## src/rtl/spm_port_arb.sv

```systemverilog
// Port B arbiter for the scratch-pad memory: single-word MEM accesses versus
// auto-incrementing DMA bursts, with a starvation guard so DMA always progresses.
module spm_port_arb #(
    parameter  int ADDR_W       = 12,
    parameter  int DATA_W       = 32,
    parameter  int BURST_MAX    = 16,
    parameter  int STARVE_LIMIT = 8,
    localparam int LEN_W        = $clog2(BURST_MAX + 1)
) (
    input  logic              clk,
    input  logic              reset_,
    input  logic [ADDR_W-1:0] mem_addr,
    input  logic              mem_as_,
    input  logic              mem_rw,
    input  logic [DATA_W-1:0] mem_wdata,
    output logic [DATA_W-1:0] mem_rdata,
    output logic              mem_stall,
    input  logic              dma_req,
    input  logic              dma_rw,
    input  logic [ADDR_W-1:0] dma_addr,
    input  logic [LEN_W-1:0]  dma_len,
    input  logic [DATA_W-1:0] dma_wdata,
    output logic              dma_gnt,
    output logic              dma_wr_ack,
    output logic [DATA_W-1:0] dma_rdata,
    output logic              dma_rvalid,
    output logic              dma_done,
    output logic [ADDR_W-1:0] spm_addr,
    output logic              spm_as_,
    output logic              spm_rw,
    output logic [DATA_W-1:0] spm_wdata,
    input  logic [DATA_W-1:0] spm_rdata
);

    localparam int SW = $clog2(STARVE_LIMIT + 1);

    typedef enum logic {
        ST_IDLE,
        ST_DMA_BURST
    } state_t;

    typedef enum logic [1:0] {
        OWN_NONE,
        OWN_MEM,
        OWN_DMA
    } owner_t;

    state_t            state_q, state_d;
    owner_t            rdOwner_q, rdOwner_d;
    logic [SW-1:0]     starveCnt_q, starveCnt_d;
    logic [ADDR_W-1:0] burstAddr_q, burstAddr_d;
    logic              burstRw_q, burstRw_d;
    logic [LEN_W-1:0]  beatCnt_q, beatCnt_d;
    logic              done_q, done_d;
    logic [DATA_W-1:0] memHold_q, memHold_d;

    logic [LEN_W-1:0]  lenEff;
    logic              dmaWin;
    logic              memWin;

    // A zero length still moves one word; oversize requests are cut to BURST_MAX.
    always_comb begin
        lenEff = dma_len;
        if (dma_len == '0) begin
            lenEff = LEN_W'(1);
        end else if (dma_len > LEN_W'(BURST_MAX)) begin
            lenEff = LEN_W'(BURST_MAX);
        end
    end

    always_comb begin
        state_d     = state_q;
        rdOwner_d   = OWN_NONE;
        starveCnt_d = starveCnt_q;
        burstAddr_d = burstAddr_q;
        burstRw_d   = burstRw_q;
        beatCnt_d   = beatCnt_q;
        done_d      = 1'b0;
        memHold_d   = (rdOwner_q == OWN_MEM) ? spm_rdata : memHold_q;

        dmaWin      = 1'b0;
        memWin      = 1'b0;
        spm_as_     = 1'b1;
        spm_addr    = mem_addr;
        spm_rw      = 1'b1;
        spm_wdata   = mem_wdata;
        mem_stall   = 1'b0;
        dma_gnt     = 1'b0;
        dma_wr_ack  = 1'b0;

        if (!reset_) begin
            case (state_q)
                ST_IDLE: begin
                    dmaWin = dma_req && (mem_as_ || (starveCnt_q == SW'(STARVE_LIMIT)));
                    memWin = !dmaWin && !mem_as_;
                    if (dmaWin) begin
                        dma_gnt     = 1'b1;
                        mem_stall   = !mem_as_;
                        burstAddr_d = dma_addr;
                        burstRw_d   = dma_rw;
                        beatCnt_d   = lenEff;
                        starveCnt_d = '0;
                        state_d     = ST_DMA_BURST;
                    end else if (memWin) begin
                        spm_as_   = 1'b0;
                        spm_addr  = mem_addr;
                        spm_rw    = mem_rw;
                        spm_wdata = mem_wdata;
                        if (mem_rw) begin
                            rdOwner_d = OWN_MEM;
                        end
                        if (dma_req && (starveCnt_q != SW'(STARVE_LIMIT))) begin
                            starveCnt_d = starveCnt_q + SW'(1);
                        end
                    end
                    if (!dma_req) begin
                        starveCnt_d = '0;
                    end
                end
                ST_DMA_BURST: begin
                    spm_as_     = 1'b0;
                    spm_addr    = burstAddr_q;
                    spm_rw      = burstRw_q;
                    spm_wdata   = dma_wdata;
                    dma_wr_ack  = !burstRw_q;
                    mem_stall   = !mem_as_;
                    rdOwner_d   = burstRw_q ? OWN_DMA : OWN_NONE;
                    burstAddr_d = burstAddr_q + ADDR_W'(1);
                    beatCnt_d   = beatCnt_q - LEN_W'(1);
                    if (beatCnt_q == LEN_W'(1)) begin
                        done_d  = 1'b1;
                        state_d = ST_IDLE;
                    end
                end
                default: begin
                    state_d = ST_IDLE;
                end
            endcase
        end
    end

    // Read data lands one cycle after the access; done for a read burst lines up
    // with the final rvalid because both come from the last beat one cycle late.
    assign dma_rdata  = spm_rdata;
    assign dma_rvalid = !reset_ && (rdOwner_q == OWN_DMA);
    assign dma_done   = !reset_ && done_q;
    assign mem_rdata  = (rdOwner_q == OWN_MEM) ? spm_rdata : memHold_q;

    always_ff @(posedge clk) begin
        if (reset_) begin
            state_q     <= ST_IDLE;
            rdOwner_q   <= OWN_NONE;
            starveCnt_q <= '0;
            burstAddr_q <= '0;
            burstRw_q   <= 1'b0;
            beatCnt_q   <= '0;
            done_q      <= 1'b0;
            memHold_q   <= '0;
        end else begin
            state_q     <= state_d;
            rdOwner_q   <= rdOwner_d;
            starveCnt_q <= starveCnt_d;
            burstAddr_q <= burstAddr_d;
            burstRw_q   <= burstRw_d;
            beatCnt_q   <= beatCnt_d;
            done_q      <= done_d;
            memHold_q   <= memHold_d;
        end
    end

endmodule

```

## config.mk

```make
export PLATFORM = ihp-sg13g2
export DESIGN_NAME = spm_port_arb
export DESIGN_NICKNAME = d
export VERILOG_FILES = /design/src/rtl/spm_port_arb.sv
export SDC_FILE = /design/constraint.sdc
export NUM_CORES = 1
export LEC_CHECK = 0
export ABC_CLOCK_PERIOD_IN_PS = 1550
export CAP_MARGIN = 25
export CELL_PAD_IN_SITES_DETAIL_PLACEMENT = 0
export CELL_PAD_IN_SITES_GLOBAL_PLACEMENT = 2
export CORE_MARGIN = 35
export CORE_UTILIZATION = 38
export DETAILED_ROUTE_END_ITERATION = 16
export DONT_BUFFER_PORTS = 1
export PLACE_DENSITY_LB_ADDON = 0.1
export SYNTH_ARGS = -nofsm -noshare
export SYNTH_HDL_FRONTEND = slang
export SYNTH_SLANG_ARGS = --single-unit
```

## constraint.sdc

```tcl
create_clock -name clk -period 1.55 [get_ports clk]
set_clock_uncertainty 0.15 [all_clocks]
set_input_delay 0.2325 -clock clk [delete_from_list [all_inputs] [get_ports clk]]
set_output_delay 0.2325 -clock clk [all_outputs]
set_load 0.05 [all_outputs]
```

* Yosys cells after proc, flatten, opt, wreduce, memory -nomap -nowiden *
Cells that the tools add are included.

cells by class
  $add $sub $neg = 3
  multipliers = 0
  div/mod/pow operators = 0
  $lt $le $gt $ge = 1
  eq/ne operators = 8
  shift operators = 0
  multiplexer cells = 39
  bitwise logic cells = 1
  reduce and logical (&&, ||, !) cells = 14

operators by type and width
  operator                                               number
  two-way mux 32 bit                                     2
  one-hot mux 32 bit (2 select lines)                    1
  one-hot mux 12 bit (2 select lines)                    2
  two-way mux 12 bit                                     2
  two-way mux 1 bit                                      18
  two-way mux 4 bit                                      4
  two-way mux 5 bit                                      3
  adder 12 x 1 -> 12 bit, second input constant          1
  one-hot mux 5 bit (2 select lines)                     1
  one-hot mux 1 bit (2 select lines)                     4
  inequality test 3 x 1 -> 1 bit, second input constant  2
  equality test 5 x 1 -> 1 bit, second input constant    1
  > comparator 5 bit, second input constant              1
  logical AND 1 bit                                      5
  logical NOT 5 bit                                      1
  subtractor 5 x 1 -> 5 bit, second input constant       1
  adder 4 x 1 -> 4 bit, second input constant            1
  equality test 4 bit, second input constant             1
  logical NOT 1 bit                                      4
  inequality test 4 bit, second input constant           1
  one-hot mux 2 bit (2 select lines)                     1
  AND reduction 3 bit                                    1
  equality test 2 x 1 -> 1 bit, second input constant    1
  equality test 2 bit, second input constant             1
  6 further kinds                                        6

word-level totals
  register bits after elaboration = 58
  latch bits = 0
  bits in writable memories = 0
  ROM bits = 0
  input bits = 131
  word-level logic and storage cells = 74
  memories = 0

* Depth between registers and ports, before layout *
Gate-level depths: netlist of run 1.

  depth after elaboration = 9
  depth in mapped cells = 6

* Worst setup path before layout of run 1 *
OpenSTA, ideal clock, no wires.

  kind = input-to-output
  start point = in reset_
  end point = out dma_rvalid
  data arrival time = 1.037 ns
  required time = 1.167 ns
  path slack = 0.130 ns
  stages on the path = 4
  buffers on the path = 3
  cell sequence = buf_1 -> buf_4 -> buf_4 -> nor3_1

on the way
  word-level cells in the longest chain between the ends = 2

RTL lines
  item                line  RTL
  start: declaration  11    input logic reset_,
  logical NOT 1 bit   145   assign dma_rvalid = !reset_ && (rdOwner_q == OWN_DMA);
  logical AND 1 bit   145
  end: declaration    26    output logic dma_rvalid,

No other way between the ends.

* Final worst setup path of run 1 *
  start point = reg state_q
  end point = out spm_addr[4]

on the way
  word-level cells in the longest chain between the ends = 3

RTL lines
  item                                     line  RTL
  start: declaration                       48    state_t state_q, state_d;
  start signal: assignment                 160   state_q <= state_d;
  inverter 1 bit (no source line)          n/a
  one-hot mux 12 bit (2 select lines) (*)  92    case (state_q)
  two-way mux 12 bit (*)                   91    if (!reset_) begin
  end: declaration                         28    output logic [ADDR_W-1:0] spm_addr,

Every way passes the cells marked *; elsewhere a longest branch is shown, timed or not.

==> metrics, run 1 <==
area leader, netlist=dfrbpq_1; vias post-DR=~3.5k; setup violators final=0; first-pass GRT wire length=approximately 31000 µm; most used cell, CP=buf_8; die area=about 42000 µm²; Lkg Pwr=between 500 and 600 nW; Stages on worst setup path=6; Initial DRC Count=193; crit path capture type=output pin; share of the synthesized area in the top cell type=about two fifths; Rel. slew slack=between 80% and 90%; # port buffers=0; WL final=23600 µm; commonest cells after routing, fill and taps aside=buf_8, mux2_1, tiehi, dfrbpq_1, dlygate4sd3_1; worst stage delay on the critical path=190 ps; DRT Pass-1 Iters=4; Final nets=roughly 750; Ports=246; Top delay family on crit path=buffers and inverters; R2R Path Start=state_q; antenna violations before repair=0; clk sinks=between 50 and 60; CP Buf/Inv Count=4; hold path cells=3; Critical Path Fanout Max=7; H-tree depth=4; Worst VDD drop=~5.6 mV; Starting Density=approximately two fifths; DP HPWL=around 18000 µm; Final Power=roughly 4.4 mW; CTS Buf Count=17; share of layout cells above drive strength 1=20.8%; worst-margin pin slew=~330 ps; Period Utilization, post-route=99.9%; Max stage delay cell, worst path=dfrbpq_2; post-route setup slack=between 2 and 2.5 ps; Yosys cell types=34; via-per-instance ratio=5.63; violated checks=fanout limit; Antenna diodes=0; RSZ-0062 raised after global routing=true; Die Wd=~200 µm; Setup CP Type=flop to output pin; Mapped Area=7020 µm²; status=complete, but fails checks; crit path cell chain=nor2b_2 -> buf_8 -> buf_16 -> buf_1 -> mux2_1 -> buf_8; GPL Wtd Cong=0.572; HP Start=dma_req; Seq/Total Area, Yosys=between 40% and 50%; synthesis-to-layout area growth=49.4%; drc violations=0; startpoint types=flop; commonest non-fill, non-tap cell in the layout=buf_8; fmax=approximately 0.65 GHz; Avg Cell Area, Syn=around 17 µm²; Core Region=roughly 18000 µm²; CTS root buf=buf_4; MaxCap Viol Count=0; Register-to-Register Path Depth=7; min Tclk post-route=approximately 1500 ps; Min-Delay Path Class=input port to flop; pwr/cell area=roughly 420 nW/µm²; Synth Register Bits=58; largest net degree at the start of global routing=47; endpoints failing hold=0; Worst Setup SP=state_q; Pins Over Slew Limit=0; gr usage total=roughly 7.0%; Die H=between 200 and 250 µm; WL/cell=37.6 µm; grt total ovfl=0; DP Worst Slack=123 ps; worst skew pair latency=320 ps; CP Data Arrival Time=1170 ps; Synth warnings=1; CTS tree=done; main area contributors after synthesis=dfrbpq_1, mux2_1, nor2b_1, buf_1, nor3_1; row count=35; Tapcells=0; number of routed nets with antenna violations=0; clock buffer depth=2; number of global-route vias before repair=approximately 3.5k; Req. time, crit path=about 1200 ps; Cells after Synth=about 420; CTS clk-pin slew, worst paths=~30 ps; pins over their fanout limit=1
state kept, by name, indices dropped and copies added, names as in the netlist:
register     flops
starveCnt_q      4
burstAddr_q     12
rdOwner_q        2
memHold_q       32
done_q           1
state_q          1
beatCnt_q        5
burstRw_q        1
area by class of cell:
type / count / area, µm²
clock inverter: 6 / 32.7
tie: 58 / 421
timing repair buffer: 191 / 3240
clock buffer: 17 / 392
sequential: 58 / 2840
inverter: 14 / 79.8
multi-input combinational: 282 / 3480
fill: 941 / 7490
layer usage:
metal   wire length (µm)  up-vias  track usage (%)
Metal5                18        -                0
Metal4               254        3           0.0413
Metal3              9180       48             9.81
Metal2             14100     1646             19.1
Metal1                 -     1827                -
path summary, 6_finish.rpt:
check / to / slack, ps
worst max-delay path: spm_addr[4] / 2
worst min-delay path: burstAddr_q[5] / 20
worst max register to register: burstAddr_q[3] / 50
worst min register to register: starveCnt_q[0] / 170
where the power goes:
| part | internal (mW) | total [mW] | switching (mW) |
|---|---|---|---|
| combinational | 0.489 | 0.970 | 0.481 |
| sequential | 2.11 | 2.16 | 0.0436 |
| clock | 0.786 | 1.24 | 0.455 |
metrics by stage:
step	util, %	setup TNS, ps	instances	hold WS (ps)	instance area, µm²
2_1_floorplan	-	0	479	121	7430
3_3_place_gp	47.6	0	515	156	8550
3_5_place_dp	47.6	0	515	164	8550
4_1_cts	56.0	-489	595	4.19	10100
5_1_grt	58.3	-2180	626	11.4	10500
6_report	58.3	0	626	20.9	10500
cell usage after synthesis:
cell type,instances
nor2_1,18
nor2_2,1
and3_1,2
or4_1,1
and4_1,3
nor2b_1,44
mux2_2,1
nand2_1,9
tiehi,1
buf_2,15
nor3_2,1
a21oi_1,16
nand2b_1,4
nor3_1,18
inv_1,13
buf_1,40
or2_1,6
a21oi_2,1
nand3b_1,1
dfrbpq_1,58
a21o_1,6
a221oi_1,6
buf_4,6
buf_8,6
nand3_1,14
xor2_1,4
xnor2_1,4
nand4_1,10
nor4_1,13
o21ai_1,12
mux2_1,80
and2_1,6
nor2b_2,1
inv_2,1
worst reg2reg max path, stage by stage (launching register included):
cell	delay [ps]
dfrbpq_2	190
buf_2	120
buf_2	110
buf_4	110
nor3_1	40
dlygate4sd3_1	380
or2_1	110
nor4_1	120
timing repair:
action | 4_1_cts | 5_1_grt
gates cloned | 0 | 0
endpoints found under the setup margin | 63 | 55
hold buffers | 47 | 3
hold endpoints to repair | 52 | 1
pin swaps | 2 | 4
gates resized for setup | 38 | 22
setup buffers | 10 | 20
cells by family after synthesis:
kind of cell	synth area share (%)
other	0.103
xor gates and xnor gates	1.65
and+or+nand+nor	20.2
muxes	21.0
AOI/OAI and AO/OA	6.15
DFF	40.5
buffers and inverters	10.4
No activity file was read; power rests on OpenSTA's default activity.
==> inputs of run 2 (changes only) <==
Settings changed: REMOVE_ABC_BUFFERS from default to 1.
==> metrics, run 2 (synthesis results as in run 1) <==
status=complete, but fails checks; violated checks=fanout limit; RSZ-0062 raised after global routing=true; Reg2Reg Setup Slack=20 ps (-30 ps); pins over their fanout limit=2 (+1); Ports=246 (unchanged); endpoints failing hold=0 (unchanged); CTS Buf Count=17 (unchanged); synthesis-to-layout area growth=38.3%; Min-Delay Path Class=input port to flop; Register-to-Register Path Depth=5 (-2); Critical Path Fanout Max=8 (+1); Die H=206 µm (unchanged); Final nets=702 (-6.8%); GPL Wtd Cong=0.640 (+12%); H-tree depth=4 (unchanged); via-per-instance ratio=5.68 (+0.84%); Metal3 wire length=11600 µm (+26%); commonest cells after routing, fill and taps aside=buf_8, tiehi, mux2_1, dfrbpq_1, nor2b_1; die area=42400 µm² (unchanged); WL final=22000 µm (-6.5%); hold path cells=3 (unchanged); commonest non-fill, non-tap cell in the layout=buf_8; pwr/cell area=441 nW/µm² (+5.9%); Rel. slew slack=86.2% (-0.60 points); DP Area=8220 µm² (-3.9%); Req. time, crit path=1170 ps (about the same); Worst Setup SP=state_q; Antenna diodes=0 (unchanged); crit path capture type=output pin; Pins Over Slew Limit=0 (unchanged); grt total ovfl=0 (unchanged); Max stage delay cell, worst path=dfrbpq_2; clk sinks=58 (unchanged); startpoint types=flop; worst-margin pin slew=346 ps (+15.1 ps); first-pass GRT wire length=29700 µm (-4.4%); largest net degree at the start of global routing=43 (-8.5%); R2R Path Start=state_q; Starting Density=39.1% (unchanged); Largest regs=memHold_q x32, burstAddr_q x12, beatCnt_q x5; DP HPWL=17400 µm (-4.0%); gr usage total=6.62% (-0.37 points); share of layout cells above drive strength 1=22.8% (+2.0 points); CP Data Arrival Time=1160 ps (about the same); Die Wd=206 µm (unchanged); crit path cell chain=nor2b_2 -> buf_8 -> buf_16 -> buf_16 -> mux2_1 -> buf_8; # port buffers=0 (unchanged); Setup CP Type=flop to output pin; CTS clk-pin slew, worst paths=30 ps (about the same); max reg flops=32 (unchanged); vias post-DR=3264 (-7.4%); drc violations=0 (unchanged); CTS tree=done; MaxCap Viol Count=0 (unchanged); row count=35 (unchanged); clock buffer depth=2 (unchanged); Reg-to-Reg End=rdOwner_q[0]; fin cells=575 (-8.1%); fmax=0.648 GHz (+0.27%); antenna violations before repair=0 (unchanged); min Tclk post-route=1540 ps (-4.15 ps); Core Region=18000 µm² (unchanged); number of routed nets with antenna violations=0 (unchanged); WL Metal4=161 µm (-37%); Lkg Pwr=602 nW (+5.6%); Initial DRC Count=116 (-40%); dpl cells=493 (-4.3%); WL/cell=38.3 µm (+1.8%); worst stage delay on the critical path=180 ps (about the same); Worst VDD drop=5.73 mV (+2.6%); number of global-route vias before repair=3489 (-1.3%); Period Utilization, post-route=99.6% (-0.27 points); worst skew pair latency=330 ps (about the same); Biggest register=memHold_q; Final Cell Area=9710 µm² (-7.4%); DRT Pass-1 Iters=4 (unchanged); setup violators final=0 (unchanged); Tapcells=0 (unchanged); CTS root buf=buf_4; Worst Setup EP=spm_wdata[12]; WL Metal2=10300 µm (-27%)
-- run 2: final cells by class --
type                    instances  area (µm²)
tie cells                      58         421
multi-input cells             282        3520
flip-flops and latches         58        2850
fillers                       988        8270
clock inverters                 6        32.7
clock buffers                  17         392
inverters                      14        78.0
repair buffers                140        2420
-- run 2: report_power, final --
part | internal, mW | total (mW) | switching, mW
Clock | 0.787 | 1.24 | 0.457
Sequential | 2.11 | 2.15 | 0.0416
Combinational | 0.424 | 0.881 | 0.457
-- run 2: worst min path at each step --
stage	start	to	slack (ps)
after floorplan	burstRw_q	rdOwner_q[1]	120
after global placement	starveCnt_q[0]	starveCnt_q[0]	160
after detailed placement	burstRw_q	rdOwner_q[1]	150
after CTS	dma_req	beatCnt_q[0]	-90
after global routing	dma_addr[3]	burstAddr_q[3]	0.08
final	dma_addr[10]	burstAddr_q[10]	10
-- run 2: critical path: cells and delay by family (launching register included) --
family                 cells  cell delay [ps]
flip-flops                 1              180
AND/OR/NAND/NOR            1              120
buffers and inverters      4              350
multiplexers               1              180
-- run 2: routing by layer --
| layer | global-route usage (%) | share of wire [%] | vias up |
|---|---|---|---|
| Metal3 | 12.3 | 53 | 39 |
| Metal5 | 0 | 0 | - |
| Metal1 | - | - | 1725 |
| Metal2 | 14.3 | 47 | 1500 |
| Metal4 | 0.0310 | 0.73 | 0 |
-- run 2: per-stage QoR --
| step | hold slack [ps] | worst slack [ps] | utilization [%] | setup TNS (ps) | total power, mW |
|---|---|---|---|---|---|
| after floorplan | 121 | -1610 | - | -85690 | 2.66 |
| after global routing | 0.0757 | -69.1 | 54.0 | -1640 | 4.45 |
| final | 12.0 | 6.25 | 54.0 | 0 | 4.28 |
| after detailed placement | 151 | 115 | 45.8 | 0 | 2.94 |
| after global placement | 160 | 150 | 45.8 | 0 | 2.94 |
| after CTS | -92.8 | -15.2 | 52.7 | -41.7 | 4.30 |
-- run 2: what timing repair did --
| item | CTS | global route |
|---|---|---|
| hold endpoints to repair | 52 | 10 |
| setup endpoints to repair | 79 | 70 |
| setup buffers | 7 | 10 |
| pin swaps | 4 | 5 |
| gates resized for setup | 45 | 11 |
| hold buffers | 33 | 3 |
==> inputs of run 3 (changes only) <==
--- a/config.mk
+++ b/config.mk
@@ -9,6 +9,6 @@
 export CAP_MARGIN = 25
-export CELL_PAD_IN_SITES_DETAIL_PLACEMENT = 0
-export CELL_PAD_IN_SITES_GLOBAL_PLACEMENT = 2
+export CELL_PAD_IN_SITES_DETAIL_PLACEMENT = 1
+export CELL_PAD_IN_SITES_GLOBAL_PLACEMENT = 1
 export CORE_MARGIN = 35
-export CORE_UTILIZATION = 38
+export CORE_UTILIZATION = 47
 export DETAILED_ROUTE_END_ITERATION = 16
==> constraint.sdc (replaced) <==
create_clock -name clk -period 1.55 [get_ports clk]
set_clock_uncertainty 0.15 [all_clocks]
set_input_delay 0.0775 -clock clk [delete_from_list [all_inputs] [get_ports clk]]
set_output_delay 0.0775 -clock clk [all_outputs]
set_load 0.05 [all_outputs]
==> metrics, run 3 (synthesis results as in run 1) <==
Clock power frac=29.3% (+0.2 points); worst-margin pin slew=496 ps (+150 ps); MaxCap Viol Count=0 (unchanged); WL Metal2=12800 µm (+24%); first-pass GRT wire length=34200 µm (+15%); CTS clk-pin slew, worst paths=30 ps (about the same); # port buffers=0 (unchanged); Metal3 wire length=12000 µm (+3.6%); Rel. slew slack=80.2% (-6.0 points); violated checks=hold timing, fanout limit; CTS Buf Count=17 (unchanged); Final Cell Area=10000 µm² (+3.2%); commonest non-fill, non-tap cell in the layout=mux2_1; min Tclk post-route=1500 ps (-41.4 ps); Power Internal=3.32 mW (-0.15%); CP Buf/Inv Count=4 (unchanged); Period Utilization, post-route=96.9% (-2.7 points); Critical Path Fanout Max=8 (unchanged); share of layout cells above drive strength 1=18.8% (-4.0 points); antenna violations before repair=0 (unchanged); drc violations=0 (unchanged); number of routed nets with antenna violations=0 (unchanged); Max stage delay cell, worst path=dlygate4sd3_1; Tapcells=0 (unchanged); crit path capture type=output pin; Largest regs=memHold_q x32, burstAddr_q x12, beatCnt_q x5; Switching Share=23.2% (+0.85 points); DP HPWL=18200 µm (+5.1%); max reg flops=32 (unchanged); CTS root buf=buf_4; post-route setup slack=47.7 ps (+41.4 ps); worst stage delay on the critical path=420 ps (+240 ps); synthesis-to-layout area growth=42.7%; Min-Delay Path Class=input port to flop; vias post-DR=3762 (+15%); Logic pwr share=20.8% (+0.2 points); Worst VDD drop=9.66 mV (+69%); Ports=246 (unchanged); GPL Wtd Cong=0.673 (+5.2%); setup violators final=0 (unchanged); crit path cell chain=dlygate4sd3_1 -> buf_2 -> buf_2 -> inv_2 -> o21ai_1 -> a21o_2; Final nets=745 (+6.1%); Biggest register=memHold_q; Die H=192 µm (-6.7%); commonest cells after routing, fill and taps aside=mux2_1, dlygate4sd3_1, buf_8, tiehi, dfrbpq_1; DRT Pass-1 Iters=4 (unchanged); worst skew pair latency=340 ps (about the same); startpoint types=input port; Setup CP Type=input port to output pin; clk sinks=58 (unchanged); Starting Density=49.1% (+10 points); CP Data Arrival Time=1270 ps (+110 ps); WL Metal4=771 µm (+380%); Core Region=14300 µm² (-21%); H-tree depth=4 (unchanged); status=complete, but fails checks; WL/cell=41.4 µm (+8.0%); Initial DRC Count=215 (+85%); DP Worst Slack=186 ps (+71.2 ps); CTS tree=done; gr usage total=8.71% (+2.1 points); number of global-route vias before repair=3856 (+11%); Die Wd=192 µm (-6.7%); Final Power=4.32 mW (+0.95%); grt total ovfl=0 (unchanged); largest net degree at the start of global routing=50 (+16%); die area=36900 µm² (-13%); Top delay family on crit path=buffers and inverters; Antenna diodes=0 (unchanged); Seq pwr share=49.9% (-0.4 points); via-per-instance ratio=6.09 (+7.2%); pwr/cell area=431 nW/µm² (-2.2%); row count=31 (-11%); DP Area=8180 µm² (-0.49%); pins over their fanout limit=1 (-1); WL final=25600 µm (+16%); clock buffer depth=2 (unchanged); most used cell, CP=buf_2; Req. time, crit path=1320 ps (+150 ps); Lkg Pwr=297 nW (-51%); Pins Over Slew Limit=0 (unchanged); NetSw=1.00 mW (+4.8%); fmax=0.666 GHz (+2.8%); endpoints failing hold=6 (+6); worst hold slack=-26.4 ps (-38.5 ps)
run 3: changes by cell type in the layout (fill, tap and decap cells not counted), sizes merged:
cell | previous run | this run
buf | 121 | 129
dlygate4sd3 | 36 | 71
run 3: power by group through the flow:
stage | clock network, mW | registers [mW] | logic (mW)
after floorplan | 0 | 2.16 | 0.491
after global placement | 0 | 2.17 | 0.736
after detailed placement | 0 | 2.17 | 0.747
after CTS | 1.26 | 2.16 | 0.854
after global routing | 1.36 | 2.16 | 0.941
final | 1.27 | 2.16 | 0.897
run 3: worst reg2reg max path, stage delays in order, from the launching register on:
cell and delay (ps):
dfrbpq_2 210, buf_2 120, buf_2 140, buf_1 140
a21oi_1 60, dlygate4sd3_1 400, a221oi_1 140
run 3: final cells by class:
class,count,area (µm²)
fill,862,4270
sequential,58,2840
inverter,14,78.0
tie,58,421
clock buffer,17,392
timing repair buffer,183,2780
multi-input combinational,282,3470
clock inverter,6,32.7
run 3: layer usage:
layer / track usage [%] / up-vias / share of wire, %
Metal3: 14.1 / 101 / 47
Metal1: - / 1815 / -
Metal5: 0 / - / 0
Metal4: 0.142 / 0 / 3.0
Metal2: 21.3 / 1846 / 50
run 3: path summary, 6_finish.rpt:
| check | startpoint | to | slack [ps] | cells past startpoint |
|---|---|---|---|---|
| worst max-delay path | dma_req | spm_rw | 50 | 6 |
| worst max register to register | state_q | beatCnt_q[2] | 50 | 6 |
| worst min-delay path | reset_ | burstAddr_q[7] | -30 | 5 |
| worst min register to register | burstRw_q | rdOwner_q[1] | 170 | 1 |
run 3: through the flow:
step / TNS, ps / utilization, % / cells
2_1_floorplan: -74540 / - / 412
3_3_place_gp: 0 / 57.3 / 514
3_5_place_dp: 0 / 57.3 / 514
4_1_cts: 0 / 68.7 / 609
5_1_grt: -29.2 / 70.1 / 618
6_report: 0 / 70.1 / 618
run 3: repair_timing:
action / 4_1_cts / 5_1_grt
pin swaps: 1 / 2
endpoints found under the hold margin: 56 / 2
endpoints found under the setup margin: 40 / 77
setup buffers: 2 / 5
hold buffers: 70 / 1
cloned: 0 / 0
gates resized for setup: 19 / 32
